### src/rtl/mem_port_arbiter.sv
// mem_port_arbiter
//   Shares one line-granular main_mem port between two cache requesters
//   (port 0 = D-cache, port 1 = I-cache). A request seen in IDLE is latched
//   (op, address, write line), replayed to main_mem from the latched copy while
//   BUSY, and the main_mem grant is routed back to the owning port together
//   with a registered copy of the read line. Ties are broken round-robin.
//
// Ports
//   clk, rst                      clock, asynchronous active-high reset
//   pK_rd_req / pK_wr_req         port K line read / write request (held until gnt)
//   pK_addr                       port K line address
//   pK_wr_line                    port K write line
//   pK_rd_line                    port K registered read line
//   pK_gnt                        port K transaction done, 1-cycle pulse
//   mem_rd_req / mem_wr_req       request to main_mem
//   mem_addr / mem_wr_line        address / write data to main_mem
//   mem_rd_line / mem_gnt         read data / grant from main_mem
//   p0_grant_cnt / p1_grant_cnt   completed transactions per port (wrapping)
module mem_port_arbiter #(
    parameter int LINE_ADDR_LEN = 3,
    parameter int ADDR_LEN      = 9,
    parameter int CNT_WIDTH     = 32
) (
    input  logic                                  clk,
    input  logic                                  rst,
    input  logic                                  p0_rd_req,
    input  logic                                  p0_wr_req,
    input  logic [ADDR_LEN-1:0]                   p0_addr,
    input  logic [32*(2**LINE_ADDR_LEN)-1:0]      p0_wr_line,
    output logic [32*(2**LINE_ADDR_LEN)-1:0]      p0_rd_line,
    output logic                                  p0_gnt,
    input  logic                                  p1_rd_req,
    input  logic                                  p1_wr_req,
    input  logic [ADDR_LEN-1:0]                   p1_addr,
    input  logic [32*(2**LINE_ADDR_LEN)-1:0]      p1_wr_line,
    output logic [32*(2**LINE_ADDR_LEN)-1:0]      p1_rd_line,
    output logic                                  p1_gnt,
    output logic                                  mem_rd_req,
    output logic                                  mem_wr_req,
    output logic [ADDR_LEN-1:0]                   mem_addr,
    output logic [32*(2**LINE_ADDR_LEN)-1:0]      mem_wr_line,
    input  logic [32*(2**LINE_ADDR_LEN)-1:0]      mem_rd_line,
    input  logic                                  mem_gnt,
    output logic [CNT_WIDTH-1:0]                  p0_grant_cnt,
    output logic [CNT_WIDTH-1:0]                  p1_grant_cnt
);

    localparam int LINE_W = 32 * (2 ** LINE_ADDR_LEN);

    typedef enum logic {IDLE, BUSY} state_t;

    state_t              state_q;
    logic                last_owner_q;
    logic                owner_q;
    logic                op_wr_q;
    logic [ADDR_LEN-1:0] addr_q;
    logic [LINE_W-1:0]   wr_line_q;

    // Per-port views so the datapath below can be generated per port.
    logic [1:0]          req;
    logic [1:0]          wr_sel;
    logic [ADDR_LEN-1:0] addr_in   [2];
    logic [LINE_W-1:0]   line_in   [2];
    logic [LINE_W-1:0]   rd_line_q [2];
    logic [CNT_WIDTH-1:0] cnt_q    [2];
    logic [1:0]          gnt;

    assign req[0]     = p0_rd_req | p0_wr_req;
    assign req[1]     = p1_rd_req | p1_wr_req;
    assign wr_sel[0]  = p0_wr_req;   // write wins when both rd and wr are set
    assign wr_sel[1]  = p1_wr_req;
    assign addr_in[0] = p0_addr;
    assign addr_in[1] = p1_addr;
    assign line_in[0] = p0_wr_line;
    assign line_in[1] = p1_wr_line;

    // Winner: a lone requester wins; on a tie the port that did not own the
    // previous transaction wins.
    logic win_d;
    always_comb begin
        win_d = 1'b0;
        if (req[0] && req[1]) begin
            win_d = ~last_owner_q;
        end else begin
            win_d = req[1];
        end
    end

    logic busy;
    logic done;
    assign busy = (state_q == BUSY);
    assign done = busy & mem_gnt;

    always_ff @(posedge clk or posedge rst) begin
        if (rst) begin
            state_q      <= IDLE;
            last_owner_q <= 1'b1;
            owner_q      <= 1'b0;
            op_wr_q      <= 1'b0;
            addr_q       <= '0;
            wr_line_q    <= '0;
        end else begin
            case (state_q)
                IDLE: begin
                    if (|req) begin
                        owner_q      <= win_d;
                        last_owner_q <= win_d;
                        op_wr_q      <= wr_sel[win_d];
                        addr_q       <= addr_in[win_d];
                        wr_line_q    <= line_in[win_d];
                        state_q      <= BUSY;
                    end
                end
                BUSY: begin
                    if (mem_gnt) begin
                        state_q <= IDLE;
                    end
                end
                default: state_q <= IDLE;
            endcase
        end
    end

    // main_mem side is driven only from the latched transaction.
    assign mem_rd_req  = busy & ~op_wr_q;
    assign mem_wr_req  = busy & op_wr_q;
    assign mem_addr    = busy ? addr_q : '0;
    assign mem_wr_line = busy ? wr_line_q : '0;

    genvar gi;
    generate
        for (gi = 0; gi < 2; gi++) begin : g_port
            assign gnt[gi] = done & (owner_q == gi[0]);

            always_ff @(posedge clk or posedge rst) begin
                if (rst) begin
                    rd_line_q[gi] <= '0;
                    cnt_q[gi]     <= '0;
                end else if (gnt[gi]) begin
                    if (!op_wr_q) begin
                        rd_line_q[gi] <= mem_rd_line;
                    end
                    cnt_q[gi] <= cnt_q[gi] + {{(CNT_WIDTH-1){1'b0}}, 1'b1};
                end
            end
        end
    endgenerate

    assign p0_gnt       = gnt[0];
    assign p1_gnt       = gnt[1];
    assign p0_rd_line   = rd_line_q[0];
    assign p1_rd_line   = rd_line_q[1];
    assign p0_grant_cnt = cnt_q[0];
    assign p1_grant_cnt = cnt_q[1];

endmodule
### config.mk
export PLATFORM = ihp-sg13g2
export DESIGN_NAME = mem_port_arbiter
export DESIGN_NICKNAME = d
export VERILOG_FILES = /design/src/rtl/mem_port_arbiter.sv
export SDC_FILE = /design/constraint.sdc
export NUM_CORES = 2
export LEC_CHECK = 0
export ABC_AREA = 1
export CORE_AREA = 18 18 546 549
export DETAILED_ROUTE_END_ITERATION = 8
export DIE_AREA = 0 0 564 567
export DONT_BUFFER_PORTS = 1
export GPL_TIMING_DRIVEN = 0
export PLACE_DENSITY = 0.35
export SYNTH_ARGS = -nofsm -noshare
export SYNTH_HDL_FRONTEND = slang
export SYNTH_SLANG_ARGS = --single-unit
### constraint.sdc
create_clock -name clk -period 18.1 [get_ports clk]
set_input_delay 1.81 -clock clk [delete_from_list [all_inputs] [get_ports clk]]
set_output_delay 1.81 -clock clk [all_outputs]
set_load 0.01 [all_outputs]
==> impl_results.md <==
* Status: complete, but fails checks
* Violated checks: fanout limit
* Final slew viol count at 0
* IO Port Bufs at 0
* Static Leak at 13100 nW
* Startpoint Class: input port
* Area added between synthesis and finish at 13.3%
* Post-synth top area share at 63.3%
* Final Hold Violating Endpoints at 0
* Max-capacitance violation count at 0
* Min-Delay Path Depth at 2
* First-pass GRT wire length at 386000 µm
* P per Cell Area at 100 nW/µm²
* Hold-fix buffers at CTS at 0
* Drt total wl at 309000 µm
* Fmax at 241 MHz
* Period utilisation layout at 22.9%
* Worst Skew at 0.0227 ns
* GRT overflow at 0
* Synth Register Bits at 845
* Worst path bufs/invs at 2
* Synth unique cells at 27
* CTS sink cnt at 845
* Syn_area_per_cell at 16.6 µm²
* Final setup violation count at 0
* Critical Path End Type: output port
* PnR worst setup slack at 13.95 ns
* Post-synthesis sequential area ratio at 63.3%
* HP Class: reg -> reg
* Synthesized Nets at 4740
* Final net count at 5238
* Core region area at 279000 µm²
* Critical path data arrival time at 2.34 ns
* Initial Util at 23.4%
* Slowest CP cell: nand3_1
* Worst-skew pair later-pin latency at 0.39 ns
* Sequential Power Share at 58.8%
* Clock root buffer: buf_16
* Initial antenna violation count at 49
* Clock-pin transition on the worst setup and hold timing paths at 0.03 ns
* Fraction of layout cells with a size suffix above 1 at 3.44%
* IO Pins at 1638
* VDD IR-drop max at 2.27 mV
* TritonCTS clock tree: done
* Tightest Pin Transition at 0.422 ns
* Via-to-Cell Ratio at 6.95
* Max-fanout violation count at 1
* Fin util at 26.5%
* Synthesized cell area at 65400 µm²
* H-Tree Depth at 4
* # rows at 140
* WS Path Type: in -> out
* Post-route ant nets at 0
* Drt drc at 0
* Critical Path Stages at 3
* Total CTS buffers at 123
* Drt pass-1 iters at 5
* Clock Tree Buf Depth at 3
* Clock share of power at 22.2%
* Die width at 564 µm
* Most common cell in the netlist: dfrbpq_1
* N_taps at 0
* YS warnings at 1
* Crit-path cells: nand3_1 -> buf_2 -> inv_2
* Resize count post-CTS at 0
* Chip Height at 567 µm
* Detailed Place HPWL at 269000 µm
* Critical-path maximum fanout at 9
* Fill count at 19129
* Tot GR Track Use at 12.0%
* Drt wl/cell at 69.0 µm
* DR vias at 31090
* Max incr delay on CP at 0.19 ns
* Post-CTS Setup Repair Bufs at 0
* Top post-synthesis cells by count: dfrbpq_1 (845), inv_1 (834), nand2_1 (810)
* CP delay by family, top: buffers and inverters
* Switch share at 30.6%
* Mapped Cells at 3947
* Die ar. at 320000 µm²
* Synth area leaders: dfrbpq_1 (63%), o21ai_1 (11%), nand2_1 (9.0%)
* Vias in the first global route at 31801
* Iter 0 DRT Violations at 2218
* Cell Int Power at 0.00514 W
* Ys flop type: dfrbpq_1
* RePlAce Congestion at 0.723
* Critical path required time at 16.29 ns
* RSZ-0062 raised after global routing: false
* Min cycle time layout at 4.15 ns
* Slew headroom at 83.2%
* Dpl ws at 13.64 ns
* Yosys top cell by area: dfrbpq_1
* Largest net degree at the start of global routing at 17
* FF-to-FF path depth at 14
* Combinational share of power at 19.0%
* NetSw at 0.00227 W
-- cells in the final DEF (no fill, tap or decap) --
| cell type | Yosys | routed |
|---|---|---|
| dfrbpq_1 | 845 | 845 |
| inv_1 | 834 | 835 |
| nand2_1 | 810 | 810 |
| o21ai_1 | 782 | 782 |
| buf_1 | 245 | 618 |
| a22oi_1 | 265 | 265 |
| buf_16 | 0 | 129 |
| xnor2_1 | 37 | 37 |
| nor2_1 | 30 | 30 |
| nand3_1 | 23 | 23 |
| antennanp | 0 | 20 |
| a21oi_1 | 14 | 14 |
| nor2b_1 | 9 | 9 |
| xor2_1 | 9 | 9 |
| nor3_1 | 9 | 9 |
| nor3_2 | 6 | 6 |
| nand4_1 | 6 | 6 |
| nand2_2 | 5 | 5 |
| nor2_2 | 4 | 4 |
| buf_2 | 3 | 3 |
| inv_2 | 2 | 3 |
| nand3b_1 | 2 | 2 |
| buf_8 | 1 | 1 |
| nor2b_2 | 1 | 1 |
| or2_1 | 1 | 1 |
| buf_4 | 1 | 1 |
| nand2b_1 | 1 | 1 |
| a21o_1 | 1 | 1 |
| and3_1 | 1 | 1 |
-- final cells by class --
cell class	count	area [µm²]	share of cell area [%]
repair buffers	373	2710	3.66
clock inverters	2	12.7	0.0171
clock buffers	129	5850	7.90
flip-flops and latches	845	41400	55.9
inverters	836	4550	6.15
diodes	20	109	0.147
multi-input cells	2016	17600	23.7
plain buffers	250	1840	2.49
-- worst register-to-register path, stage by stage (launching register included) --
cell,delay (ns)
dfrbpq_1,0.18
buf_8,0.07
buf_1,0.20
nand3_1,0.28
buf_2,0.19
inv_2,0.15
nand2_1,0.19
buf_1,0.20
buf_1,0.22
buf_1,0.31
buf_1,0.17
buf_1,0.19
buf_1,0.16
buf_1,0.21
o21ai_1,0.15
-- routing by layer --
metal | track usage [%] | routed length, µm | up-vias
Metal1 | - | - | 14212
Metal5 | 0.0493 | 379 | -
Metal4 | 0.394 | 9260 | 44
Metal2 | 28.1 | 155000 | 15985
Metal3 | 20.1 | 144000 | 849
-- power by group through the flow --
stage | Combinational (W) | Sequential, W | Clock, W
after global placement | 0.00128 | 0.00465 | 0
final | 0.00141 | 0.00437 | 0.00165
after global routing | 0.00157 | 0.00442 | 0.00172
after CTS | 0.00141 | 0.00437 | 0.00165
after floorplan | 0.000850 | 0.00418 | 0
after detailed placement | 0.00140 | 0.00438 | 0
-- cells by family after synthesis --
family | after synthesis | synth area share [%]
flip-flops | 845 | 63.3
XOR/XNOR | 46 | 1.02
AO/OA/AOI/OAI | 1062 | 15.5
AND/OR/NAND/NOR | 908 | 10.4
buffers and inverters | 1086 | 9.79
-- state kept, by name, indices dropped and copies added, names as in the netlist --
signal	cells
p0_grant_cnt	32
last_owner_q	1
busy	1
op_wr_q	1
p1_rd_line	256
owner_q	1
p0_rd_line	256
wr_line_q	256
addr_q	9
p1_grant_cnt	32
-- final timing paths --
| kind | start | to | slack, ns |
|---|---|---|---|
| worst max-delay path | mem_gnt | p1_gnt | 13.95 |
| worst max register to register | busy$_DFF_PP0_ | p1_rd_line[12]$_DFFE_PP0P_ | 15.06 |
| min in group asynchronous | rst | wr_line_q[213]$_DFFE_PP0P_ | 2.19 |
| worst min-delay path | last_owner_q$_DFFE_PP1P_ | last_owner_q$_DFFE_PP1P_ | 0.31 |
| max in group asynchronous | rst | p1_rd_line[54]$_DFFE_PP0P_ | 14.76 |
| worst min register to register | last_owner_q$_DFFE_PP1P_ | last_owner_q$_DFFE_PP1P_ | 0.31 |
-- stage by stage --
stage,TNS (ns),std cells,power (W),hold WS [ns],cell area [µm²]
after global placement,-4984.41,3947,0.00593,0.298,65400
after CTS,0,4451,0.00742,0.311,73900
after floorplan,0,3947,0.00503,0.277,65400
final,0,4471,0.00742,0.309,74100
after detailed placement,0,4320,0.00579,0.303,68100
after global routing,0,4467,0.00771,0.329,74000
No activity file was read; power rests on OpenSTA's default activity.
